The PDK used here is ASAP7 with modified .lib files: the timing, capacitance and power values were changed, while the .lef, .gds and wire RC files are unchanged. All results below are for the modified .lib, and differ from what the original PDK gives.

$ cat src/rtl/eth_rx_pkg.sv
// Shared constants for the Ethernet/UDP receive frame controller:
// FSM state encoding, header/trailer lengths and gap watchdog limit.
package eth_rx_pkg;

  localparam int unsigned STATE_W = 3;

  localparam logic [STATE_W-1:0] ST_IDLE    = 3'd0;
  localparam logic [STATE_W-1:0] ST_HEADER  = 3'd1;
  localparam logic [STATE_W-1:0] ST_PAYLOAD = 3'd2;
  localparam logic [STATE_W-1:0] ST_FCS     = 3'd3;
  localparam logic [STATE_W-1:0] ST_DONE    = 3'd4;

  // Ethernet(14) + IPv4(20) + UDP(8) header bytes; UDP length sits at 38/39
  localparam logic [5:0]  HDR_LEN        = 6'd42;
  localparam logic [5:0]  HDR_LAST_IDX   = HDR_LEN - 6'd1;
  localparam logic [5:0]  UDP_LEN_HI_IDX = 6'd38;
  localparam logic [5:0]  UDP_LEN_LO_IDX = UDP_LEN_HI_IDX + 6'd1;
  localparam logic [15:0] UDP_HDR_LEN    = 16'd8;
  localparam logic [2:0]  FCS_LEN        = 3'd4;
  localparam logic [2:0]  FCS_LAST_IDX   = FCS_LEN - 3'd1;

  localparam int unsigned WDOG_CNT_W = 5;
  localparam logic [WDOG_CNT_W-1:0] WDOG_LIMIT = 5'd16;

endpackage

$ cat src/rtl/eth_rx_frame_controller_if.sv
// Byte-stream input and frame-status output bundle of the receive frame
// controller. master = stream source / consumer, slave = controller.
interface eth_rx_frame_controller_if;

  logic [7:0]  i_msg_word;
  logic        i_msg_valid;
  logic        i_preambule_valid;

  logic        o_hdr_capture;
  logic [7:0]  o_payload_word;
  logic        o_payload_valid;
  logic [15:0] o_payload_len;
  logic        o_frame_done;
  logic        o_frame_err;
  logic [2:0]  o_state;

  modport master (
    output i_msg_word, i_msg_valid, i_preambule_valid,
    input  o_hdr_capture, o_payload_word, o_payload_valid, o_payload_len,
           o_frame_done, o_frame_err, o_state
  );

  modport slave (
    input  i_msg_word, i_msg_valid, i_preambule_valid,
    output o_hdr_capture, o_payload_word, o_payload_valid, o_payload_len,
           o_frame_done, o_frame_err, o_state
  );

endinterface

$ cat src/rtl/eth_rx_gap_watchdog.sv
// Counts consecutive idle (tick) cycles; expire fires combinationally on the
// WDOG_LIMIT-th consecutive tick. clear restarts the count.
module eth_rx_gap_watchdog
  import eth_rx_pkg::*;
(
  input  logic i_clk,
  input  logic i_reset,
  input  logic clear,
  input  logic tick,
  output logic expire
);

  logic [WDOG_CNT_W-1:0] gap_cnt;

  assign expire = tick && (gap_cnt == (WDOG_LIMIT - 5'd1));

  // Gap counter: restarts on clear or expiry, otherwise advances per tick
  always_ff @(posedge i_clk or posedge i_reset) begin
    if (i_reset) begin
      gap_cnt <= '0;
    end else if (clear || expire) begin
      gap_cnt <= '0;
    end else if (tick) begin
      gap_cnt <= gap_cnt + 5'd1;
    end
  end

endmodule

$ cat src/rtl/eth_rx_frame_controller.sv
// Receive frame controller: parses a 42-byte Ethernet/IPv4/UDP header,
// extracts the UDP length, forwards the payload with one cycle of latency,
// skips the 4-byte FCS and signals frame completion or abort.
// Optional gap watchdog compiled in with ETH_RX_CTRL_WDOG_EN.
module eth_rx_frame_controller
  import eth_rx_pkg::*;
(
  input  logic                       i_clk,
  input  logic                       i_reset,
  eth_rx_frame_controller_if.slave   bus
);

  logic [STATE_W-1:0] state;
  logic [5:0]         hdr_cnt;
  logic [15:0]        pay_cnt;
  logic [2:0]         fcs_cnt;
  logic [7:0]         udp_hi;
  logic [7:0]         udp_lo;
  logic [15:0]        udp_len;
  logic [15:0]        payload_len;
  logic [7:0]         payload_word;
  logic               payload_valid;
  logic               frame_done;
  logic               frame_err;
  logic               wdog_expire;

  assign udp_len = {udp_hi, udp_lo};

`ifdef ETH_RX_CTRL_WDOG_EN
  logic in_frame;
  logic wdog_clear;
  logic wdog_tick;

  // A preamble restarts the frame, so it also restarts the gap count
  assign in_frame   = (state == ST_HEADER) || (state == ST_PAYLOAD) || (state == ST_FCS);
  assign wdog_tick  = in_frame && !bus.i_msg_valid && !bus.i_preambule_valid;
  assign wdog_clear = !wdog_tick;

  eth_rx_gap_watchdog u_gap_watchdog (
    .i_clk   (i_clk),
    .i_reset (i_reset),
    .clear   (wdog_clear),
    .tick    (wdog_tick),
    .expire  (wdog_expire)
  );
`else
  assign wdog_expire = 1'b0;
`endif

  assign bus.o_hdr_capture   = (state == ST_HEADER) && bus.i_msg_valid;
  assign bus.o_payload_word  = payload_word;
  assign bus.o_payload_valid = payload_valid;
  assign bus.o_payload_len   = payload_len;
  assign bus.o_frame_done    = frame_done;
  assign bus.o_frame_err     = frame_err;
  assign bus.o_state         = state;

  // Frame FSM, beat counters and registered payload/status outputs
  always_ff @(posedge i_clk or posedge i_reset) begin
    if (i_reset) begin
      state         <= ST_IDLE;
      hdr_cnt       <= '0;
      pay_cnt       <= '0;
      fcs_cnt       <= '0;
      udp_hi        <= '0;
      udp_lo        <= '0;
      payload_len   <= '0;
      payload_word  <= '0;
      payload_valid <= 1'b0;
      frame_done    <= 1'b0;
      frame_err     <= 1'b0;
    end else begin
      payload_valid <= 1'b0;
      frame_done    <= 1'b0;
      frame_err     <= 1'b0;

      // A preamble pre-empts any beat processing; it is an abort only when
      // a frame is still in progress (DONE has already completed its frame).
      if (bus.i_preambule_valid) begin
        state   <= ST_HEADER;
        hdr_cnt <= '0;
        pay_cnt <= '0;
        fcs_cnt <= '0;
        if ((state == ST_HEADER) || (state == ST_PAYLOAD) || (state == ST_FCS)) begin
          frame_err <= 1'b1;
        end
      end else if (wdog_expire) begin
        frame_err <= 1'b1;
        state     <= ST_IDLE;
      end else begin
        case (state)
          ST_IDLE: begin
            state <= ST_IDLE;
          end

          ST_HEADER: begin
            if (bus.i_msg_valid) begin
              hdr_cnt <= hdr_cnt + 6'd1;
              if (hdr_cnt == UDP_LEN_HI_IDX) udp_hi <= bus.i_msg_word;
              if (hdr_cnt == UDP_LEN_LO_IDX) udp_lo <= bus.i_msg_word;
              if (hdr_cnt == HDR_LAST_IDX) begin
                payload_len <= udp_len - UDP_HDR_LEN;
                if (udp_len < UDP_HDR_LEN) begin
                  frame_err <= 1'b1;
                  state     <= ST_IDLE;
                end else if (udp_len == UDP_HDR_LEN) begin
                  state <= ST_FCS;
                end else begin
                  state <= ST_PAYLOAD;
                end
              end
            end
          end

          ST_PAYLOAD: begin
            if (bus.i_msg_valid) begin
              payload_word  <= bus.i_msg_word;
              payload_valid <= 1'b1;
              pay_cnt       <= pay_cnt + 16'd1;
              if (pay_cnt == (payload_len - 16'd1)) state <= ST_FCS;
            end
          end

          ST_FCS: begin
            if (bus.i_msg_valid) begin
              fcs_cnt <= fcs_cnt + 3'd1;
              if (fcs_cnt == FCS_LAST_IDX) begin
                state      <= ST_DONE;
                frame_done <= 1'b1;
              end
            end
          end

          ST_DONE: begin
            state <= ST_IDLE;
          end

          default: begin
            state <= ST_IDLE;
          end
        endcase
      end
    end
  end

endmodule
$ cat src/flat_wrapper.sv
// flat-port wrapper written by rule: the top's interface ports become plain ports
module eth_rx_frame_controller_flat import eth_rx_pkg::*;
  (i_clk, i_reset, bus_i_msg_word, bus_i_msg_valid, bus_i_preambule_valid, bus_o_hdr_capture, bus_o_payload_word, bus_o_payload_valid, bus_o_payload_len, bus_o_frame_done, bus_o_frame_err, bus_o_state);
  eth_rx_frame_controller_if bus_i ();
  input  logic i_clk;
  input  logic i_reset;
  input wire logic [$bits(bus_i.i_msg_word)-1:0] bus_i_msg_word;
  input wire logic [$bits(bus_i.i_msg_valid)-1:0] bus_i_msg_valid;
  input wire logic [$bits(bus_i.i_preambule_valid)-1:0] bus_i_preambule_valid;
  output wire logic [$bits(bus_i.o_hdr_capture)-1:0] bus_o_hdr_capture;
  output wire logic [$bits(bus_i.o_payload_word)-1:0] bus_o_payload_word;
  output wire logic [$bits(bus_i.o_payload_valid)-1:0] bus_o_payload_valid;
  output wire logic [$bits(bus_i.o_payload_len)-1:0] bus_o_payload_len;
  output wire logic [$bits(bus_i.o_frame_done)-1:0] bus_o_frame_done;
  output wire logic [$bits(bus_i.o_frame_err)-1:0] bus_o_frame_err;
  output wire logic [$bits(bus_i.o_state)-1:0] bus_o_state;
  assign bus_i.i_msg_word = bus_i_msg_word;
  assign bus_i.i_msg_valid = bus_i_msg_valid;
  assign bus_i.i_preambule_valid = bus_i_preambule_valid;
  assign bus_o_hdr_capture = bus_i.o_hdr_capture;
  assign bus_o_payload_word = bus_i.o_payload_word;
  assign bus_o_payload_valid = bus_i.o_payload_valid;
  assign bus_o_payload_len = bus_i.o_payload_len;
  assign bus_o_frame_done = bus_i.o_frame_done;
  assign bus_o_frame_err = bus_i.o_frame_err;
  assign bus_o_state = bus_i.o_state;
  eth_rx_frame_controller u_core (.i_clk(i_clk), .i_reset(i_reset), .bus(bus_i));
endmodule
$ cat config.mk
export PLATFORM = asap7
export DESIGN_NAME = eth_rx_frame_controller_flat
export DESIGN_NICKNAME = d
export VERILOG_FILES = /design/src/rtl/eth_rx_pkg.sv /design/src/rtl/eth_rx_frame_controller_if.sv /design/src/rtl/eth_rx_gap_watchdog.sv /design/src/rtl/eth_rx_frame_controller.sv /design/src/flat_wrapper.sv
export SDC_FILE = /design/constraint.sdc
export NUM_CORES = 1
export LEC_CHECK = 0
export BC_NLDM_LIB_FILES = /design/modified/asap7sc7p5t_AO_RVT_FF_nldm_211120.lib /design/modified/asap7sc7p5t_INVBUF_RVT_FF_nldm_220122.lib /design/modified/asap7sc7p5t_OA_RVT_FF_nldm_211120.lib /design/modified/asap7sc7p5t_SIMPLE_RVT_FF_nldm_211120.lib /design/modified/asap7sc7p5t_SEQ_RVT_FF_nldm_220123.lib
export BUFFER_PORTS_ARGS = -buffer_cell BUFx2_ASAP7_75t_R
export CORE_MARGIN = 3
export CORE_UTILIZATION = 50
export CORNER = BC
export CTS_BUF_LIST = BUFx4_ASAP7_75t_R
export CTS_CLUSTER_SIZE = 40
export DETAILED_ROUTE_END_ITERATION = 8
export PLACE_DENSITY = 0.71
export SETUP_SLACK_MARGIN = 30.0
export SLEW_MARGIN = 0
export SYNTH_ARGS = -nofsm -noshare
export SYNTH_HDL_FRONTEND = slang
export SYNTH_SLANG_ARGS = --single-unit
export TNS_END_PERCENT = 10
$ cat constraint.sdc
# times in ps, capacitances in fF
create_clock -name i_clk -period 270 [get_ports i_clk]
set_input_delay 13.5 -clock i_clk [delete_from_list [all_inputs] [get_ports i_clk]]
set_output_delay 13.5 -clock i_clk [all_outputs]
set_load 1 [all_outputs]
$ cat asap7_excerpts/config.mk
# From asap7/config.mk (excerpt)
# The design's config.mk overrides what is set with ?=.
export DONT_USE_CELLS          = *x1p*_ASAP7* *xp*_ASAP7*
export DONT_USE_CELLS          += SDF* ICG*
export MIN_ROUTING_LAYER       ?= M2
export MIN_CLK_ROUTING_LAYER   ?= M4
export MAX_ROUTING_LAYER       ?= M7
$ cat asap7_excerpts/tech.lef
# From asap7/lef/asap7_tech_1x_201209.lef (excerpt)
LAYER M1
  TYPE ROUTING ;
  DIRECTION VERTICAL ;
  PITCH 0.036 ;
  WIDTH 0.018 ;
END M1
LAYER M2
  TYPE ROUTING ;
  DIRECTION HORIZONTAL ;
  WIDTH 0.018 ;
  PITCH 0.045 0.036 ;
END M2
LAYER M3
  TYPE ROUTING ;
  DIRECTION VERTICAL ;
  PITCH 0.036 ;
  WIDTH 0.018 ;
END M3
LAYER M4
  TYPE ROUTING ;
  DIRECTION HORIZONTAL ;
  PITCH 0.048 ;
  WIDTH 0.024 ;
END M4
LAYER M5
  TYPE ROUTING ;
  DIRECTION VERTICAL ;
  PITCH 0.048 ;
  WIDTH 0.024 ;
END M5
LAYER M6
  TYPE ROUTING ;
  DIRECTION HORIZONTAL ;
  PITCH 0.064 ;
  WIDTH 0.032 ;
END M6
LAYER M7
  TYPE ROUTING ;
  DIRECTION VERTICAL ;
  PITCH 0.064 ;
  WIDTH 0.032 ;
  TYPE ROUTING ;
  DIRECTION VERTICAL ;
END M7
# From asap7/lef/asap7sc7p5t_28_R_1x_220121a.lef (excerpt)
SITE asap7sc7p5t
  CLASS CORE ;
  SIZE 0.054 BY 0.270 ;
END asap7sc7p5t
$ cat asap7_excerpts/setRC.tcl
# From asap7/setRC.tcl (excerpt)
# kohm/um and fF/um, for estimates until the routed wires are extracted.
set_layer_rc -layer M2 -resistance 4.62311E-02 -capacitance 1.84542E-01
set_layer_rc -layer M3 -resistance 3.63251E-02 -capacitance 1.53955E-01
set_layer_rc -layer M4 -resistance 2.03083E-02 -capacitance 1.89434E-01
set_layer_rc -layer M5 -resistance 1.93005E-02 -capacitance 1.71593E-01
set_layer_rc -layer M6 -resistance 1.18619E-02 -capacitance 1.76146E-01
set_layer_rc -layer M7 -resistance 1.25311E-02 -capacitance 1.47030E-01
set_wire_rc -signal -resistance 3.23151E-02 -capacitance 1.73323E-01
set_wire_rc -clock -resistance 5.13971E-02 -capacitance 1.44549E-01
$ cat asap7_excerpts/modified/cells.lib
/* modified .lib (not the original values) */
/* An excerpt, not the whole library; the values are the modified ones that the flow read. It holds,
   for a selection of cell families, the type with the most instances after synthesis of run 1. Some
   cells of the worst setup path after layout of run 1 are included. Delay tables are given for some
   arcs of that path, cut to the rows and columns near its slews and loads. Where several tables fit
   an arc's edges, the slowest sets its delay; tables that set no delay on this path are left out.
   Further tables are examples, with their first few index points only. All files have the units and
   conditions of the first. Other cells, attributes and tables are omitted. */
/* /design/modified/asap7sc7p5t_AO_RVT_FF_nldm_211120.lib (modified) */
library (asap7sc7p5t_AO_RVT_FF_nldm_211120) {
  delay_model : table_lookup;
  capacitive_load_unit (1,ff);
  leakage_power_unit : "1pW";
  time_unit : "1ps";
  voltage_unit : "1V";
  input_threshold_pct_fall : 50;
  input_threshold_pct_rise : 50;
  nom_voltage : 0.77;
  output_threshold_pct_fall : 50;
  output_threshold_pct_rise : 50;
  slew_lower_threshold_pct_fall : 10;
  slew_lower_threshold_pct_rise : 10;
  slew_upper_threshold_pct_fall : 90;
  slew_upper_threshold_pct_rise : 90;
  lu_table_template (delay_template_7x7_x1) {
    variable_1 : input_net_transition;
    variable_2 : total_output_net_capacitance;
  }
  cell (AO21x1_ASAP7_75t_R) {
    area : 0.08748;
    leakage_power () {
      value : 120.562;
    }
    pin (Y) {
      direction : output;
      function : "(A1 * A2) + (B)";
      max_capacitance : 46.08;
    }
    pin (A1) {
      direction : input;
      capacitance : 0.682009;
      rise_capacitance : 0.682009;
      fall_capacitance : 0.672757;
    }
    pin (A2) {
      direction : input;
      capacitance : 0.69759;
      rise_capacitance : 0.69759;
      fall_capacitance : 0.697401;
    }
    pin (B) {
      direction : input;
      capacitance : 0.697909;
      rise_capacitance : 0.6895;
      fall_capacitance : 0.697909;
    }
  }
  cell (AO221x1_ASAP7_75t_R) {
    area : 0.1458;
    pin (Y) {
      direction : output;
      function : "(A1 * A2) + (B1 * B2) + (C)";
      max_capacitance : 46.08;
      timing () {
        related_pin : "B1";
        timing_sense : positive_unate;
        timing_type : combinational;
        when : "(A1 * !A2 * B2 * !C)";
        cell_rise (delay_template_7x7_x1) {
          index_1 ("5, 10, 20");
          index_2 ("0.72, 1.44");
          values ( \
            "15.7536, 18.1766", \
            "17.0109, 19.426", \
            "19.6214, 22.0294" \
          );
        }
      }
    }
    pin (A1) {
      direction : input;
      capacitance : 0.576838;
      rise_capacitance : 0.568568;
      fall_capacitance : 0.576838;
    }
    pin (A2) {
      direction : input;
      capacitance : 0.539233;
      rise_capacitance : 0.536105;
      fall_capacitance : 0.539233;
    }
    pin (B1) {
      direction : input;
      capacitance : 0.627479;
      rise_capacitance : 0.627463;
      fall_capacitance : 0.627479;
    }
    pin (B2) {
      direction : input;
      capacitance : 0.591345;
      rise_capacitance : 0.591345;
      fall_capacitance : 0.585762;
    }
    pin (C) {
      direction : input;
      capacitance : 0.587853;
      rise_capacitance : 0.579357;
      fall_capacitance : 0.587853;
    }
  }
}
/* /design/modified/asap7sc7p5t_INVBUF_RVT_FF_nldm_220122.lib (modified) */
library (asap7sc7p5t_INVBUF_RVT_FF_nldm_211120) {
  lu_table_template (delay_template_7x7_x1) {
    variable_1 : input_net_transition;
    variable_2 : total_output_net_capacitance;
  }
  cell (BUFx2_ASAP7_75t_R) {
    area : 0.0729;
    leakage_power () {
      value : 100.025;
    }
    pin (Y) {
      direction : output;
      function : "A";
      max_capacitance : 92.16;
      timing () {
        related_pin : "A";
        timing_sense : positive_unate;
        timing_type : combinational;
        cell_rise (delay_template_7x7_x1) {
          index_1 ("5, 10");
          index_2 ("1.44, 2.88");
          values ( \
            "10.908, 12.8739", \
            "12.2188, 14.1796" \
          );
        }
      }
    }
    pin (A) {
      direction : input;
      capacitance : 0.663598;
      rise_capacitance : 0.663598;
      fall_capacitance : 0.663212;
    }
  }
  cell (INVx1_ASAP7_75t_R) {
    area : 0.04374;
    leakage_power () {
      value : 50.8813;
    }
    pin (Y) {
      direction : output;
      function : "!A";
      max_capacitance : 46.08;
      timing () {
        related_pin : "A";
        timing_sense : negative_unate;
        timing_type : combinational;
        cell_rise (delay_template_7x7_x1) {
          index_1 ("5, 10, 20");
          index_2 ("0.72, 1.44");
          values ( \
            "3.80956, 5.2581", \
            "4.89367, 6.49158", \
            "6.42789, 8.5504" \
          );
        }
      }
    }
    pin (A) {
      direction : input;
      capacitance : 0.676879;
      rise_capacitance : 0.676841;
      fall_capacitance : 0.676879;
    }
  }
}
/* /design/modified/asap7sc7p5t_OA_RVT_FF_nldm_211120.lib (modified) */
library (asap7sc7p5t_OA_RVT_FF_nldm_211120) {
  lu_table_template (delay_template_7x7_x1) {
    variable_1 : input_net_transition;
    variable_2 : total_output_net_capacitance;
  }
  cell (OA21x2_ASAP7_75t_R) {
    area : 0.10206;
    leakage_power () {
      value : 191.797;
    }
    pin (Y) {
      direction : output;
      function : "(A1 * B) + (A2 * B)";
      max_capacitance : 92.16;
    }
    pin (A1) {
      direction : input;
      capacitance : 0.729661;
      rise_capacitance : 0.719942;
      fall_capacitance : 0.729661;
    }
    pin (A2) {
      direction : input;
      capacitance : 0.765218;
      rise_capacitance : 0.765218;
      fall_capacitance : 0.765137;
    }
    pin (B) {
      direction : input;
      capacitance : 0.750859;
      rise_capacitance : 0.750859;
      fall_capacitance : 0.742517;
    }
  }
  cell (OA31x2_ASAP7_75t_R) {
    area : 0.2187;
    pin (Y) {
      direction : output;
      function : "(A1 * B1) + (A2 * B1) + (A3 * B1)";
      max_capacitance : 92.16;
      timing () {
        related_pin : "A3";
        timing_sense : positive_unate;
        timing_type : combinational;
        cell_rise (delay_template_7x7_x1) {
          index_1 ("10, 20, 40");
          index_2 ("1.44, 2.88");
          values ( \
            "22.3889, 25.4711", \
            "25.6029, 28.668", \
            "30.5835, 33.7027" \
          );
        }
      }
    }
    pin (A1) {
      direction : input;
      capacitance : 1.15269;
      rise_capacitance : 1.1313;
      fall_capacitance : 1.15269;
    }
    pin (A2) {
      direction : input;
      capacitance : 1.15778;
      rise_capacitance : 1.139;
      fall_capacitance : 1.15778;
    }
    pin (A3) {
      direction : input;
      capacitance : 1.36725;
      rise_capacitance : 1.36725;
      fall_capacitance : 1.36538;
    }
    pin (B1) {
      direction : input;
      capacitance : 0.656274;
      rise_capacitance : 0.656274;
      fall_capacitance : 0.647395;
    }
  }
}
/* /design/modified/asap7sc7p5t_SIMPLE_RVT_FF_nldm_211120.lib (modified) */
library (asap7sc7p5t_SIMPLE_RVT_FF_nldm_250407) {
  lu_table_template (delay_template_7x7) {
    variable_1 : input_net_transition;
    variable_2 : total_output_net_capacitance;
  }
  power_lut_template (power_template_7x7) {
    variable_1 : input_transition_time;
    variable_2 : total_output_net_capacitance;
  }
  cell (AND3x1_ASAP7_75t_R) {
    area : 0.08748;
    cell_leakage_power : 133.478;
    leakage_power () {
      value : 133.478;
    }
    pin (Y) {
      direction : output;
      function : "(A * B * C)";
      max_capacitance : 46.08;
      internal_power () {
        related_pin : "C";
        rise_power (power_template_7x7) {
          index_1 ("5, 10");
          index_2 ("0.72, 1.44, 2.88");
          values ( \
            "0.535945, 0.550499, 0.568062", \
            "0.520142, 0.534539, 0.552157" \
          );
        }
      }
    }
    pin (A) {
      direction : input;
      capacitance : 0.803586;
      rise_capacitance : 0.802479;
      fall_capacitance : 0.803586;
    }
    pin (B) {
      direction : input;
      capacitance : 0.75331;
      rise_capacitance : 0.75331;
      fall_capacitance : 0.739569;
    }
    pin (C) {
      direction : input;
      capacitance : 0.793863;
      rise_capacitance : 0.793863;
      fall_capacitance : 0.779178;
    }
  }
  cell (AND5x2_ASAP7_75t_R) {
    area : 0.2916;
    pin (Y) {
      direction : output;
      function : "(A * B * C * D * E)";
      max_capacitance : 368.64;
      timing () {
        related_pin : "A";
        timing_sense : positive_unate;
        timing_type : combinational;
        cell_rise (delay_template_7x7) {
          index_1 ("10, 20");
          index_2 ("5.76, 11.52, 23.04");
          values ( \
            "24.7854, 32.2381, 45.4854", \
            "26.8303, 34.2622, 47.5388" \
          );
        }
      }
    }
    pin (A) {
      direction : input;
      capacitance : 1.33655;
      rise_capacitance : 1.33243;
      fall_capacitance : 1.33655;
    }
    pin (B) {
      direction : input;
      capacitance : 1.27748;
      rise_capacitance : 1.27748;
      fall_capacitance : 1.23934;
    }
    pin (C) {
      direction : input;
      capacitance : 1.31658;
      rise_capacitance : 1.31658;
      fall_capacitance : 1.27811;
    }
    pin (D) {
      direction : input;
      capacitance : 1.27562;
      rise_capacitance : 1.27562;
      fall_capacitance : 1.23277;
    }
    pin (E) {
      direction : input;
      capacitance : 1.26121;
      rise_capacitance : 1.26121;
      fall_capacitance : 1.21831;
    }
  }
  cell (NAND2x1_ASAP7_75t_R) {
    area : 0.08748;
    cell_leakage_power : 109.534;
    leakage_power () {
      value : 109.534;
    }
    pin (Y) {
      direction : output;
      function : "(!A) + (!B)";
      max_capacitance : 46.08;
      timing () {
        related_pin : "A";
        timing_sense : negative_unate;
        timing_type : combinational;
        cell_rise (delay_template_7x7) {
          index_1 ("5, 10");
          index_2 ("0.72, 1.44");
          values ( \
            "6.5917, 8.29362", \
            "7.98488, 9.69697" \
          );
        }
      }
    }
    pin (A) {
      direction : input;
      capacitance : 0.981872;
      rise_capacitance : 0.981872;
      fall_capacitance : 0.951232;
    }
    pin (B) {
      direction : input;
      capacitance : 0.9833;
      rise_capacitance : 0.981835;
      fall_capacitance : 0.9833;
    }
  }
  cell (NOR2x1_ASAP7_75t_R) {
    area : 0.08748;
    cell_leakage_power : 54.13;
    leakage_power () {
      value : 54.13;
    }
    pin (Y) {
      direction : output;
      function : "(!A * !B)";
      max_capacitance : 46.08;
      timing () {
        related_pin : "A";
        timing_sense : negative_unate;
        timing_type : combinational;
        cell_rise (delay_template_7x7) {
          index_1 ("5, 10");
          index_2 ("0.72, 1.44");
          values ( \
            "5.62883, 7.19599", \
            "6.63989, 8.25707" \
          );
        }
      }
    }
    pin (A) {
      direction : input;
      capacitance : 1.29643;
      rise_capacitance : 1.25277;
      fall_capacitance : 1.29643;
    }
    pin (B) {
      direction : input;
      capacitance : 1.31399;
      rise_capacitance : 1.31399;
      fall_capacitance : 1.31165;
    }
  }
  cell (OR3x1_ASAP7_75t_R) {
    area : 0.08748;
    cell_leakage_power : 132.508;
    leakage_power () {
      value : 132.508;
    }
    pin (Y) {
      direction : output;
      function : "(A) + (B) + (C)";
      max_capacitance : 46.08;
      timing () {
        related_pin : "A";
        timing_sense : positive_unate;
        timing_type : combinational;
        cell_rise (delay_template_7x7) {
          index_1 ("5, 10");
          index_2 ("0.72, 1.44, 2.88");
          values ( \
            "6.79016, 8.20495, 10.8567", \
            "7.7467, 9.16327, 11.8202" \
          );
        }
      }
    }
    pin (A) {
      direction : input;
      capacitance : 0.581789;
      rise_capacitance : 0.581789;
      fall_capacitance : 0.580696;
    }
    pin (B) {
      direction : input;
      capacitance : 0.545736;
      rise_capacitance : 0.535299;
      fall_capacitance : 0.545736;
    }
    pin (C) {
      direction : input;
      capacitance : 0.575179;
      rise_capacitance : 0.563515;
      fall_capacitance : 0.575179;
    }
  }
  cell (TIEHIx1_ASAP7_75t_R) {
    area : 0.04374;
    cell_leakage_power : 1.64321;
    leakage_power () {
      value : 1.64321;
    }
    pin (H) {
      direction : output;
      function : "1";
    }
  }
  cell (XNOR2x1_ASAP7_75t_R) {
    area : 0.17496;
    pin (Y) {
      direction : output;
      function : "(A * B) + (!A * !B)";
      max_capacitance : 46.08;
      timing () {
        related_pin : "B";
        timing_sense : positive_unate;
        timing_type : combinational;
        when : "A";
        cell_rise (delay_template_7x7) {
          index_1 ("20, 40, 80, 160");
          index_2 ("0.72, 1.44");
          values ( \
            "15.6119, 16.9523", \
            "17.9581, 19.324", \
            "21.3455, 22.7501", \
            "25.7093, 27.2378" \
          );
        }
      }
    }
    pin (A) {
      direction : input;
      capacitance : 1.6476;
      rise_capacitance : 1.60385;
      fall_capacitance : 1.6476;
    }
    pin (B) {
      direction : input;
      capacitance : 1.66526;
      rise_capacitance : 1.65125;
      fall_capacitance : 1.66526;
    }
  }
  cell (XNOR2x2_ASAP7_75t_R) {
    area : 0.16038;
    cell_leakage_power : 262.421;
    leakage_power () {
      value : 262.421;
    }
    pin (Y) {
      direction : output;
      function : "(A * B) + (!A * !B)";
      max_capacitance : 92.16;
      internal_power () {
        related_pin : "B";
        rise_power (power_template_7x7) {
          index_1 ("5, 10, 20");
          index_2 ("1.44, 2.88, 5.76");
          values ( \
            "1.4222, 1.44464, 1.46369", \
            "1.40861, 1.42971, 1.44993", \
            "1.40038, 1.4219, 1.4423" \
          );
        }
      }
    }
    pin (A) {
      direction : input;
      capacitance : 1.0606;
      rise_capacitance : 1.05431;
      fall_capacitance : 1.0606;
    }
    pin (B) {
      direction : input;
      capacitance : 0.994053;
      rise_capacitance : 0.994053;
      fall_capacitance : 0.899853;
    }
  }
}
/* /design/modified/asap7sc7p5t_SEQ_RVT_FF_nldm_220123.lib (modified) */
library (asap7sc7p5t_SEQ_RVT_FF_nldm_220123) {
  lu_table_template (delay_template_7x7) {
    variable_1 : input_net_transition;
    variable_2 : total_output_net_capacitance;
  }
  power_lut_template (passive_power_template_7x1) {
    variable_1 : input_transition_time;
  }
  cell (DFFASRHQNx1_ASAP7_75t_R) {
    area : 0.37908;
    leakage_power () {
      value : 238.339;
    }
    pin (QN) {
      direction : output;
      function : "IQN";
      max_capacitance : 46.08;
      timing () {
        related_pin : "CLK";
        timing_sense : non_unate;
        timing_type : rising_edge;
        cell_rise (delay_template_7x7) {
          index_1 ("10, 20");
          index_2 ("5.76, 11.52");
          values ( \
            "41.4068, 53.2868", \
            "43.3585, 55.234" \
          );
        }
      }
    }
    pin (CLK) {
      direction : input;
      capacitance : 0.417616;
      rise_capacitance : 0.417616;
      fall_capacitance : 0.417455;
      internal_power () {
        when : "(!D * !RESETN * !SETN * !QN)";
        rise_power (passive_power_template_7x1) {
          index_1 ("5, 10, 20");
          values ( \
            "0.55527, 0.547236, 0.539454" \
          );
        }
      }
    }
    pin (D) {
      direction : input;
      capacitance : 0.517446;
      rise_capacitance : 0.517446;
      fall_capacitance : 0.515024;
    }
    pin (RESETN) {
      direction : input;
      capacitance : 0.666414;
      rise_capacitance : 0.666414;
      fall_capacitance : 0.664251;
    }
    pin (SETN) {
      direction : input;
      capacitance : 0.966502;
      rise_capacitance : 0.964551;
      fall_capacitance : 0.966502;
    }
    ff (IQN,IQNN) {
      clear : "!SETN";
      clocked_on : "CLK";
      next_state : "!D";
      preset : "!RESETN";
    }
  }
}
Results with the modified .lib:
* Use of the excerpt's cells after synthesis of run 1
** Cells by type
- DFFASRHQNx1 :: count 71, area 26.915 um^2
- INVx1 :: count 45, area 1.968 um^2
- AND3x1 :: count 38, area 3.324 um^2
- NAND2x1 :: count 33, area 2.887 um^2
- OA21x2 :: count 31, area 3.164 um^2
- XNOR2x2 :: count 27, area 4.330 um^2
- OR3x1 :: count 22, area 1.925 um^2
- AO21x1 :: count 21, area 1.837 um^2
- BUFx2 :: count 12, area 0.875 um^2
- NOR2x1 :: count 6, area 0.525 um^2
- AND5x2 :: count 2, area 0.583 um^2
- OA31x2 :: count 1, area 0.219 um^2
- XNOR2x1 :: count 1, area 0.175 um^2
- AO221x1 :: count 1, area 0.146 um^2
- TIEHIx1 :: count 1, area 0.044 um^2
- types not in the excerpt (20) :: count 95, area 10.702 um^2
- total :: count 407, area 59.618 um^2

* Worst setup path after layout of run 1, arc by arc
Loads are pin plus wire capacitance. Wire resistance can move a delay away from a plain table lookup.
** Start of the path
- Kind :: flip-flop to flip-flop
- Launch clock arrival :: 39.8 ps
** Arc by arc
- DFFASRHQNx1 :: pins CLK -> QN, edges rise -> rise, wire delay to the input 0.0 ps, input transition 14.4 ps, load capacitance 6.96 fF, cell delay 44.5 ps, output arrival 84.4 ps
- AND5x2 :: pins B -> Y, edges rise -> rise, wire delay to the input 0.6 ps, input transition 37.6 ps, load capacitance 2.89 fF, cell delay 27.8 ps, output arrival 112.8 ps
- AND4x1 :: pins C -> Y, edges rise -> rise, wire delay to the input 0.3 ps, input transition 13.7 ps, load capacitance 8.64 fF, cell delay 37.6 ps, output arrival 150.7 ps
- XNOR2x1 :: pins B -> Y, edges rise -> rise, wire delay to the input 0.5 ps, input transition 48.1 ps, load capacitance 0.86 fF, cell delay 18.9 ps, output arrival 170.0 ps
- AO221x1 :: pins B1 -> Y, edges rise -> rise, wire delay to the input 0.1 ps, input transition 16.8 ps, load capacitance 0.64 fF, cell delay 18.5 ps, output arrival 188.6 ps
- AO32x1 :: pins B1 -> Y, edges rise -> rise, wire delay to the input 0.1 ps, input transition 9.2 ps, load capacitance 1.46 fF, cell delay 19.4 ps, output arrival 208.1 ps
- AND5x2 :: pins A -> Y, edges rise -> rise, wire delay to the input 0.1 ps, input transition 13.2 ps, load capacitance 3.33 fF, cell delay 22.2 ps, output arrival 230.4 ps
- OA31x2 :: pins A3 -> Y, edges rise -> rise, wire delay to the input 0.3 ps, input transition 14.4 ps, load capacitance 0.64 fF, cell delay 22.1 ps, output arrival 252.8 ps
** End of the path
- Arrival :: 252.8 ps
- Data required time :: 298.6 ps
- Slack :: 45.8 ps

Results with the modified .lib:
==> metrics.log, run 1 <==
INFO  metric die_height = between 15 and 20 um
INFO  metric synthesis_to_finish_area_growth = 16.1%
INFO  metric drt_iter0_drc = ~130
INFO  metric cts_setup_buffers = 0
INFO  metric ys_async_sr_fraction = between 90% and 100%
INFO  metric final.setup_skew = about 3.2 ps
INFO  metric route.final.wire_length = ~1200 um
INFO  metric h-tree-depth = 3
INFO  metric yosysTopAreaCell = DFFASRHQNx1_ASAP7_75t_R
INFO  metric clock_latency = between 30 and 40 ps
INFO  metric period_share = between 80% and 90%
INFO  metric mostFrequentLayoutCells = 71 x DFFASRHQNx1_ASAP7_75t_R, 71 x TIEHIx1_ASAP7_75t_R, 50 x BUFx2_ASAP7_75t_R, 46 x INVx1_ASAP7_75t_R, 38 x AND3x1_ASAP7_75t_R
INFO  metric critical_path_peak_fanout = 8
INFO  metric min-delay-path-class = in2reg
INFO  metric synth.distinct_cells = 35
INFO  metric final_antenna_net_count = 0
INFO  metric period_needed = around 220 ps
INFO  metric slew_headroom = ~55%
INFO  metric drt-vias-per-instance = approximately 6.6
INFO  metric clock_sink_count = 71
INFO  metric synth-seq-area-share = between 40 and 50%
INFO  metric final_layout_size_suffix_gt1_share = 33.6%
INFO  metric setup-violations-final = 0
INFO  metric groute.usage.overall = ~5.1%
INFO  metric synth-seq-cells = approximately 70
INFO  metric total_leakage_power = between 0.05 and 0.06 uW
INFO  metric report.final.hold_viol_count = 0
INFO  metric die_x = around 17 um
INFO  metric antenna-diode-count = 0
INFO  metric drcViolationCount = 0
INFO  metric largest_net_degree_at_the_start_of_global_routing = 38
INFO  metric timing_worst_slew_pin_value = 143 ps
INFO  metric synthFlopType = DFFASRHQNx1_ASAP7_75t_R
INFO  metric outcome = completed
INFO  metric critical-path-max-stage-delay = 45 ps
INFO  metric reg2reg_slack = about 46 ps
INFO  metric ys.warnings.count = 1
INFO  metric io_pins = 43
INFO  metric grt_first_pass_wirelength = roughly 1900 um
INFO  metric post_synth_main_area_contributors = DFFASRHQNx1_ASAP7_75t_R 45%, XNOR2x2_ASAP7_75t_R 7.3%, AND3x1_ASAP7_75t_R 5.6%, OA21x2_ASAP7_75t_R 5.3%, NAND2x1_ASAP7_75t_R 4.8%
INFO  metric dieArea = 286 um^2
INFO  metric ctsLongestPathBuffers = 2
INFO  metric synthCells = 407
INFO  metric initial_utilization = around 52%
INFO  metric setup-tns-final = 0 ps
INFO  metric worst_path_bufs_invs = 0
INFO  metric gr-total-overflow = 0
INFO  metric clock.fmax = around 4500 MHz
INFO  metric finalWorstSetupSlack = roughly 46 ps
INFO  metric mappedNetlistArea = 59.6 um^2
INFO  metric grt_setup_unrepaired = false
INFO  metric critPathTopFamily = simple AND/OR/NAND/NOR gates
INFO  metric pre_cts_slack = between 40 and 50 ps
INFO  metric drv_slew = 0
INFO  metric place.gp.congestion = approximately 0.56
INFO  metric maxCapViolations = 0
INFO  metric cp_data_arrival_time = around 250 ps
INFO  metric power.ir.vdd_worst = around 0.0075 V
INFO  metric clk_pin_slew = around 14 ps
INFO  metric finish.instance_area = a little under 70 um^2
INFO  metric post_route_total_power = around 1100 uW
INFO  metric crit_top_cell = AND5x2_ASAP7_75t_R
INFO  metric postCtsResizedCells = 0
INFO  metric first_global_vias = 3717
INFO  metric number_of_search_and_repair_iterations_in_the_first_detailed_routing_pass = 3
INFO  metric finalCoreUtilization = about three fifths
INFO  metric syn_avg_cell_area = between 0.1 and 0.15 um^2
INFO  metric num_rows = 39
INFO  metric critical_path.endpoint_type = flip-flop
INFO  metric post_dp_cell_area = roughly 67 um^2
INFO  metric port-buffer-count = 42
INFO  metric critical_path.cell_chain = AND5x2 -> AND4x1 -> XNOR2x1 -> AO221x1 -> AO32x1 -> AND5x2 -> OA31x2
INFO  metric via_count = a little over 4000
INFO  metric dp.final_hpwl = just over 900 um
INFO  metric tritoncts = built
INFO  metric routedWlPerCell = just under 2 um
INFO  metric floorplan.core_area = roughly 110 um^2
INFO  metric clk_root_buffer_cell = BUFx4_ASAP7_75t_R
INFO  metric crit_path_top_delay_cell = DFFASRHQNx1_ASAP7_75t_R
INFO  metric critPathLaunchType = flip-flop
INFO  metric worst_ep_required_time = 299 ps
INFO  metric synth.top_cell.area_share = 45.1%
INFO  metric worst-setup-path-type = reg2reg
INFO  metric numCtsBuffers = 9
INFO  metric num-nets-final = 540
INFO  metric pwr_density_cell = between 15000 and 20000 mW/mm^2
==> through the flow <==
step / hold WS [ps] / instances
detailed placement: 36.4 / 587
global route: 2.93 / 611
floorplan: 22.9 / 477
finish: 4.71 / 611
CTS: 3.82 / 611
global placement: 36.2 / 587
==> metal layers <==
layer  GRT usage, %  part of all wire (%)  vias up  wire [um]
M1                -                     -     1547          -
M2             10.7                    38     2285        451
M3             10.7                    51      177        615
M4             2.25                   8.7       35        105
M5             1.22                   2.4        0         29
M6                0                     0        0          0
M7                0                     0        -          0
==> final cells by class <==
class,count,area (um^2)
fillers,616,45.1
well taps,78,2.27
tie cells,71,3.11
clock inverters,5,0.292
inverters,46,2.03
flip-flops and latches,71,26.9
multi-input cells,275,29.4
repair buffers,54,4.05
clock buffers,11,1.12
==> sequential cells by signal, indices dropped and copies added (netlist names) <==
| name | flops |
|---|---|
| u_core.bus.o_payload_len | 16 |
| u_core.pay_cnt | 16 |
| u_core.bus.o_payload_word | 8 |
| u_core.udp_hi | 8 |
| u_core.udp_lo | 8 |
| u_core.hdr_cnt | 6 |
| u_core.bus.o_state | 3 |
| u_core.fcs_cnt | 3 |
| u_core.bus.o_frame_done | 1 |
| u_core.bus.o_frame_err | 1 |
| u_core.bus.o_payload_valid | 1 |
==> cell families (layout without fill, tap and decap cells) <==
kind of cell,count (synthesis),count (layout),synth area share [%]
other cells,1,71,0.0734
compound gates,77,77,13.7
simple gates,160,160,25.3
buf+inv,60,116,5.45
flops,71,71,45.1
xor+xnor,38,38,10.2
==> worst register-to-register path: stages, from the launching register on <==
cell and delay, ps:
DFFASRHQNx1_ASAP7_75t_R 45, AND5x2_ASAP7_75t_R 28, AND4x1_ASAP7_75t_R 38, XNOR2x1_ASAP7_75t_R 19, AO221x1_ASAP7_75t_R 19, AO32x1_ASAP7_75t_R 19
AND5x2_ASAP7_75t_R 22, OA31x2_ASAP7_75t_R 22
==> worst paths after layout <==
path | start | depth (start not counted) | to
max in group asynchronous | i_reset | 3 | u_core.bus.o_state[0]$_DFFE_PP0P_
worst max register to register | u_core.bus.o_payload_len[1]$_DFFE_PP0P_ | 7 | u_core.bus.o_state[0]$_DFFE_PP0P_
min in group asynchronous | i_reset | 2 | u_core.fcs_cnt[2]$_DFFE_PP0P_
worst min-delay path | bus_i_msg_word[4] | 3 | u_core.udp_lo[4]$_DFFE_PP0P_
worst max-delay path | u_core.bus.o_payload_len[1]$_DFFE_PP0P_ | 7 | u_core.bus.o_state[0]$_DFFE_PP0P_
worst min register to register | u_core.udp_lo[1]$_DFFE_PP0P_ | 2 | u_core.bus.o_payload_len[1]$_DFFE_PP0P_
==> power by group <==
part           leakage, uW  internal, uW  total, uW  switching, uW
Clock              0.00122          97.8        224            127
Combinational       0.0466           135        268            132
Sequential         0.00971           557        588           30.6
Total               0.0575           790       1080            290
==> synthesized netlist by cell type (2+ instances only) <==
cell type                 n
AND2x2_ASAP7_75t_R       23
AND3x1_ASAP7_75t_R       38
AND4x1_ASAP7_75t_R       14
AND5x1_ASAP7_75t_R        2
AND5x2_ASAP7_75t_R        2
AO21x1_ASAP7_75t_R       21
AO22x1_ASAP7_75t_R        2
AO32x1_ASAP7_75t_R        2
AOI21x1_ASAP7_75t_R       2
BUFx2_ASAP7_75t_R        12
DFFASRHQNx1_ASAP7_75t_R  71
INVx1_ASAP7_75t_R        45
NAND2x1_ASAP7_75t_R      33
NOR2x1_ASAP7_75t_R        6
NOR3x1_ASAP7_75t_R        4
OA211x2_ASAP7_75t_R       5
OA21x2_ASAP7_75t_R       31
OAI21x1_ASAP7_75t_R       9
OR2x2_ASAP7_75t_R         7
OR3x1_ASAP7_75t_R        22
OR4x1_ASAP7_75t_R         7
XNOR2x2_ASAP7_75t_R      27
XOR2x2_ASAP7_75t_R       10
==> repair_timing <==
item	4_1_cts	5_1_grt
hold buffers	8	0
endpoints found under the hold margin	16	0
endpoints found under the setup margin	0	0
No activity file was read; power rests on OpenSTA's default activity.
==> inputs of run 2 (changes only) <==
clock period = 230 ps   (was 270 ps; I/O delays follow)
Results with the modified .lib:
==> run 2 against run 1 <==
Clock power up 14%. Critical path depth stayed put. Critical endpoint is now u_core.udp_lo[7]$_DFFE_PP0P_. Sequential power rose by 17%. Sequential cell count unchanged. Cell count increased by 1.6%. Total power rose by 16%. Largest cell class unchanged. Clock-buffer cell count is 1 lower. Worst setup slack lost 18 ps. Hold slack worse by 2.3 ps. Core utilization grew 0.77 points.
==> metrics.log, run 2 (synthesis gave the netlist of run 1 again) <==
INFO  metric pre_cts_slack = 17.3 ps (-32.6 ps)
INFO  metric worst-setup-path-type = reg2reg
INFO  metric critical_path_peak_fanout = 15 (+7)
INFO  metric power.ir.vdd_worst = 0.0126 V (+67%)
INFO  metric min_from = bus_i_msg_word[0]
INFO  metric route.final.wire_length = 1210 um (+1.1%)
INFO  metric clock_sink_count = 71 (unchanged)
INFO  metric mostFrequentLayoutCells = 71 x DFFASRHQNx1_ASAP7_75t_R, 71 x TIEHIx1_ASAP7_75t_R, 50 x BUFx2_ASAP7_75t_R, 48 x INVx1_ASAP7_75t_R, 38 x AND3x1_ASAP7_75t_R
INFO  metric via_count = 4239 (+4.8%)
INFO  metric number_of_search_and_repair_iterations_in_the_first_detailed_routing_pass = 3 (unchanged)
INFO  metric clk_pin_slew = 13 ps (-2 ps)
INFO  metric clock_latency = 39 ps (about the same)
INFO  metric report.final.hold_viol_count = 0 (unchanged)
INFO  metric gr-total-overflow = 0 (unchanged)
INFO  metric cp_data_arrival_time = 231 ps (-22 ps)
INFO  metric worst-r2r-cell-count = 7 (unchanged)
INFO  metric die_height = 16.9 um (unchanged)
INFO  metric pwr_density_cell = 18000 mW/mm^2 (+15%)
INFO  metric worstReg2RegStart = u_core.bus.o_state[0]$_DFFE_PP0P_
INFO  metric final_layout_size_suffix_gt1_share = 34.8% (+1.2 points)
INFO  metric first_global_vias = 3741 (+0.65%)
INFO  metric whs_path_depth = 3 (unchanged)
INFO  metric slew_headroom = 57.4% (+1.9 points)
INFO  metric period_needed = 202 ps (-22.3 ps)
INFO  metric finalWorstSetupSlack = 28.1 ps (-17.7 ps)
INFO  metric clock.fmax = 4950 MHz (+11%)
INFO  metric min-delay-path-class = in2reg
INFO  metric h-tree-depth = 3 (unchanged)
INFO  metric drv_slew = 0 (unchanged)
INFO  metric critical_path.cell_chain = INVx2 -> AND4x1 -> AND4x1 -> AND3x1 -> NAND2x1 -> NAND2x1 -> OA21x2
INFO  metric critical_path.endpoint_type = flip-flop
INFO  metric num_rows = 39 (unchanged)
INFO  metric dieArea = 286 um^2 (unchanged)
INFO  metric critPathLaunchType = flip-flop
INFO  metric clk_root_buffer_cell = BUFx4_ASAP7_75t_R
INFO  metric io_pins = 43 (unchanged)
INFO  metric final_cells = 621 (+1.6%)
INFO  metric final_antenna_net_count = 0 (unchanged)
INFO  metric outcome = completed
INFO  metric setup-tns-final = 0 ps (unchanged)
INFO  metric setup-violations-final = 0 (unchanged)
INFO  metric period_share = 87.8% (+4.7 points)
INFO  metric num-nets-final = 550 (+1.9%)
INFO  metric total_leakage_power = 0.0594 uW (+3.4%)
INFO  metric grt_first_pass_wirelength = 1900 um (+0.42%)
INFO  metric drt_iter0_drc = 140 (+10%)
INFO  metric reg2reg_slack = 28 ps (-18 ps)
INFO  metric critical-path-max-stage-delay = 39 ps (-5 ps)
INFO  metric routedWlPerCell = 1.95 um (-0.55%)
INFO  metric largest_net_degree_at_the_start_of_global_routing = 72 (+89%)
INFO  metric timing_worst_slew_pin_value = 136 ps (-6.13 ps)
INFO  metric worstSetupStartpoint = u_core.bus.o_state[0]$_DFFE_PP0P_
INFO  metric dp_cells = 593 (+1.0%)
INFO  metric initial_utilization = 52.2% (unchanged)
INFO  metric numCtsBuffers = 9 (unchanged)
INFO  metric groute.usage.overall = 5.12% (about the same)
INFO  metric floorplan.core_area = 114 um^2 (unchanged)
INFO  metric antenna-diode-count = 0 (unchanged)
INFO  metric port-buffer-count = 42 (unchanged)
INFO  metric synthesis_to_finish_area_growth = 17.5%
INFO  metric drcViolationCount = 0 (unchanged)
INFO  metric crit_path_top_delay_cell = DFFASRHQNx1_ASAP7_75t_R
INFO  metric worst_ep_required_time = 259 ps (-40 ps)
INFO  metric tritoncts = built
INFO  metric maxCapViolations = 0 (unchanged)
INFO  metric final.setup_skew = 2.37 ps (-0.783 ps)
INFO  metric ctsLongestPathBuffers = 2 (unchanged)
INFO  metric place.gp.congestion = 0.551 (-1.1%)
INFO  metric grt_setup_unrepaired = true
INFO  metric dp.final_hpwl = 921 um (-0.75%)
INFO  metric drt-vias-per-instance = 6.83 (+3.1%)
INFO  metric die_x = 16.9 um (unchanged)
-- run 2: cell types whose count changed in the layout (fill, tap and decap cells not counted), sizes merged --
cell	previous run	this run
INV	51	52
BUF	65	74
-- run 2: layer usage --
metal  up-vias  wire [um]  global-route usage (%)
M7           -          0                       0
M3         258        593                    10.1
M4          58        125                    1.59
M6           0          0                       0
M5           2         65                    2.24
M1        1567          -                       -
M2        2354        429                    11.1
-- run 2: power breakdown --
group | switching, uW | internal [uW] | total (uW)
Clock | 148 | 106 | 255
Combinational | 155 | 159 | 313
Sequential | 35.4 | 655 | 690
-- run 2: timing repair --
item,CTS,global route
hold buffers,8,0
setup buffers,4,0
endpoints found under the hold margin,24,0
endpoints found under the setup margin,3,18
gates resized for setup,1,1
-- run 2: final cells by class --
cell class	count	area [um^2]
multi-input combinational	275	29.5
tap	78	2.27
inverter	46	2.03
clock buffer	10	1.02
fill	635	44.2
clock inverter	6	0.321
sequential	71	26.9
tie	71	3.11
timing repair buffer	64	4.93
-- run 2: stage by stage --
| stage | power (uW) | hold slack, ps | cell area, um^2 | util [%] |
|---|---|---|---|---|
| 6_report | 1260 | 2.39 | 70.1 | 61.3 |
| 5_1_grt | 1300 | 0.423 | 70.1 | 61.3 |
| 4_1_cts | 1270 | 1.27 | 70.0 | 61.3 |
| 3_5_place_dp | 1020 | 33.3 | 67.7 | 59.2 |
| 3_3_place_gp | 1010 | 33.6 | 67.7 | 59.2 |
| 2_1_floorplan | 934 | 20.9 | 62.7 | - |
-- run 2: worst max-delay path: cells and delay by family, from the launching register on --
kind | cells | cell delay [ps]
AOI/OAI and AO/OA | 1 | 19
buffers and inverters | 1 | 15
DFF | 1 | 39
and+or+nand+nor | 5 | 113
-- run 2: final timing paths --
path,end
worst max-delay path,u_core.udp_lo[7]$_DFFE_PP0P_
worst min-delay path,u_core.udp_hi[0]$_DFFE_PP0P_
worst max register to register,u_core.udp_lo[7]$_DFFE_PP0P_
worst min register to register,u_core.pay_cnt[12]$_DFFE_PP0P_
max in group asynchronous,u_core.pay_cnt[5]$_DFFE_PP0P_
min in group asynchronous,u_core.fcs_cnt[2]$_DFFE_PP0P_
==> inputs of run 3 (changes only) <==
PLACE_DENSITY = 0.69   (was 0.71)
clock period = 260 ps   (was 230 ps; I/O delays follow)
Results with the modified .lib:
==> run 3 against run 2 <==
Global-route usage is essentially flat. Sequential share of layout area grew 0.47 points. Maximum frequency shrank 9.6%. Sequential cell count is the same. Die area is the same. Critical endpoint is now u_core.bus.o_state[0]$_DFFE_PP0P_.
==> metrics.log, run 3 (synthesis gave the netlist of run 1 again) <==
INFO  metric setup-violations-final = 0 (unchanged)
INFO  metric drcViolationCount = 0 (unchanged)
INFO  metric io_pins = 43 (unchanged)
INFO  metric num_rows = 39 (unchanged)
INFO  metric critical_path.endpoint_type = flip-flop
INFO  metric filler_cell_count = 651 (+2.5%)
INFO  metric final_antenna_net_count = 0 (unchanged)
INFO  metric number_of_search_and_repair_iterations_in_the_first_detailed_routing_pass = 4 (+1)
INFO  metric drt_iter0_drc = 93 (-34%)
INFO  metric period_needed = 223 ps (+21.5 ps)
INFO  metric worst_path_bufs_invs = 0 (-1)
INFO  metric num-nets-final = 541 (-1.6%)
INFO  metric whs_path_depth = 3 (unchanged)
INFO  metric min-delay-path-class = in2reg
INFO  metric hold_buffers = 8 (unchanged)
INFO  metric first_global_vias = 3785 (+1.2%)
INFO  metric setup-tns-final = 0 ps (unchanged)
INFO  metric final_layout_size_suffix_gt1_share = 33.5% (-1.3 points)
INFO  metric dieArea = 286 um^2 (unchanged)
INFO  metric largest_net_degree_at_the_start_of_global_routing = 39 (-46%)
INFO  metric die_height = 16.9 um (unchanged)
INFO  metric clock.fmax = 4480 MHz (-9.6%)
INFO  metric tritoncts = built
INFO  metric critical_path_cell_count = 7 (unchanged)
INFO  metric antenna-diode-count = 0 (unchanged)
INFO  metric post_dp_cell_area = 67.3 um^2 (-0.56%)
INFO  metric via_count = 4106 (-3.1%)
INFO  metric floorplan.core_area = 114 um^2 (unchanged)
INFO  metric worst-setup-path-type = reg2reg
INFO  metric drt-vias-per-instance = 6.71 (-1.7%)
INFO  metric critPathTopFamily = simple AND/OR/NAND/NOR gates
INFO  metric clock_latency = 40 ps (about the same)
INFO  metric postCtsResizedCells = 0 (-1)
INFO  metric grt_setup_unrepaired = false
INFO  metric groute.layer.m4.usage = 1.94% (+0.36 points)
INFO  metric post_route_total_power = 1120 uW (-11%)
INFO  metric h-tree-depth = 3 (unchanged)
INFO  metric grt-busiest-layer = M2
INFO  metric place.gp.congestion = 0.546 (-0.87%)
INFO  metric port-buffer-count = 42 (unchanged)
INFO  metric clk_pin_slew = 14 ps (about the same)
INFO  metric critical_path.cell_chain = AND5x2 -> AND4x1 -> XNOR2x1 -> AO221x1 -> AO32x1 -> AND5x2 -> OA31x2
INFO  metric outcome = completed
INFO  metric crit_path_top_delay_cell = DFFASRHQNx1_ASAP7_75t_R
INFO  metric mostFrequentLayoutCells = 71 x DFFASRHQNx1_ASAP7_75t_R, 71 x TIEHIx1_ASAP7_75t_R, 50 x BUFx2_ASAP7_75t_R, 47 x INVx1_ASAP7_75t_R, 38 x AND3x1_ASAP7_75t_R
INFO  metric power.ir.vdd_worst = 0.00932 V (-26%)
INFO  metric route.final.wire_length = 1210 um (-0.33%)
INFO  metric cts_setup_buffers = 0 (-4)
INFO  metric multi_input_area = 29.4 um^2 (-0.25%)
INFO  metric report.final.hold_viol_count = 0 (unchanged)
INFO  metric maxCapViolations = 0 (unchanged)
INFO  metric ff_latch_area = 26.9 um^2 (unchanged)
INFO  metric cp_data_arrival_time = 253 ps (+22 ps)
INFO  metric period_share = 85.9% (-1.9 points)
INFO  metric critical_path_peak_fanout = 8 (-7)
INFO  metric grt_first_pass_wirelength = 1900 um (+0.16%)
INFO  metric grt_use_m2 = 10.9% (-0.17 points)
INFO  metric die_x = 16.9 um (unchanged)
INFO  metric grt_use_m3 = 10.0% (-0.010 points)
INFO  metric critPathLaunchType = flip-flop
INFO  metric numCtsBuffers = 9 (unchanged)
INFO  metric timing_worst_slew_pin_value = 155 ps (+18.4 ps)
INFO  metric worst-r2r-cell-count = 7 (unchanged)
INFO  metric pwr_density_cell = 16100 mW/mm^2 (-10%)
INFO  metric worst_ep_required_time = 290 ps (+31 ps)
INFO  metric finish.instance_area = 69.2 um^2 (-1.2%)
INFO  metric drv_slew = 0 (unchanged)
INFO  metric groute.usage.overall = 5.10% (-0.016 points)
INFO  metric gr-total-overflow = 0 (unchanged)
INFO  metric clk_root_buffer_cell = BUFx4_ASAP7_75t_R
INFO  metric slew_headroom = 51.6% (-5.7 points)
INFO  metric synthesis_to_finish_area_growth = 16.1%
INFO  metric final.setup_skew = 2.75 ps (+0.385 ps)
INFO  metric initial_utilization = 52.2% (unchanged)
INFO  metric crit_top_cell = AND5x2_ASAP7_75t_R
INFO  metric critical-path-max-stage-delay = 44 ps (+5 ps)
INFO  metric total_leakage_power = 0.0576 uW (-3.1%)
INFO  metric clock_sink_count = 71 (unchanged)
INFO  metric routedWlPerCell = 1.98 um (+1.1%)
INFO  metric ctsLongestPathBuffers = 2 (unchanged)
INFO  metric dp.final_hpwl = 936 um (+1.6%)
[run 3: power by group]
group | switching, uW | internal, uW | total (uW)
clock network | 138 | 90.7 | 228
logic | 137 | 141 | 278
registers | 31.6 | 578 | 610
[run 3: cell type report]
cell class | instances | area share [%]
flip-flops and latches | 71 | 38.9
well taps | 78 | 3.29
inverters | 46 | 2.93
tie cells | 71 | 4.49
clock buffers | 9 | 1.33
clock inverters | 7 | 0.632
repair buffers | 55 | 5.98
multi-input cells | 275 | 42.5
[run 3: final timing paths]
| kind | startpoint | end | slack (ps) |
|---|---|---|---|
| max | u_core.bus.o_payload_len[1]$_DFFE_PP0P_ | u_core.bus.o_state[0]$_DFFE_PP0P_ | 37 |
| min | bus_i_msg_word[5] | u_core.udp_hi[5]$_DFFE_PP0P_ | 3 |
| max reg2reg | u_core.bus.o_payload_len[1]$_DFFE_PP0P_ | u_core.bus.o_state[0]$_DFFE_PP0P_ | 37 |
| min reg2reg | u_core.pay_cnt[12]$_DFFE_PP0P_ | u_core.pay_cnt[12]$_DFFE_PP0P_ | 40 |
| max in group asynchronous | i_reset | u_core.fcs_cnt[0]$_DFFE_PP0P_ | 175 |
| min in group asynchronous | i_reset | u_core.pay_cnt[15]$_DFFE_PP0P_ | 8 |
[run 3: per-layer routing]
layer,wire [um],share of wire (%)
M7,0,0
M6,0,0
M5,48,4.0
M4,115,9.5
M3,592,49
M2,454,38
[run 3: worst register-to-register path, stage delays in order, from the launching register on]
cell and delay (ps):
DFFASRHQNx1_ASAP7_75t_R 44, AND5x2_ASAP7_75t_R 28, AND4x1_ASAP7_75t_R 38, XNOR2x1_ASAP7_75t_R 20
AO221x1_ASAP7_75t_R 19, AO32x1_ASAP7_75t_R 20, AND5x2_ASAP7_75t_R 22, OA31x2_ASAP7_75t_R 22
[run 3: per-stage QoR]
step	instances	worst slack, ps	hold slack, ps	util [%]
final	612	36.6	3.19	60.6
after global routing	612	31.1	1.59	60.6
after CTS	612	37.5	2.51	60.6
after detailed placement	588	39.3	35.3	58.9
after global placement	588	42.5	35.1	58.9
after floorplan	477	55.5	22.4	-
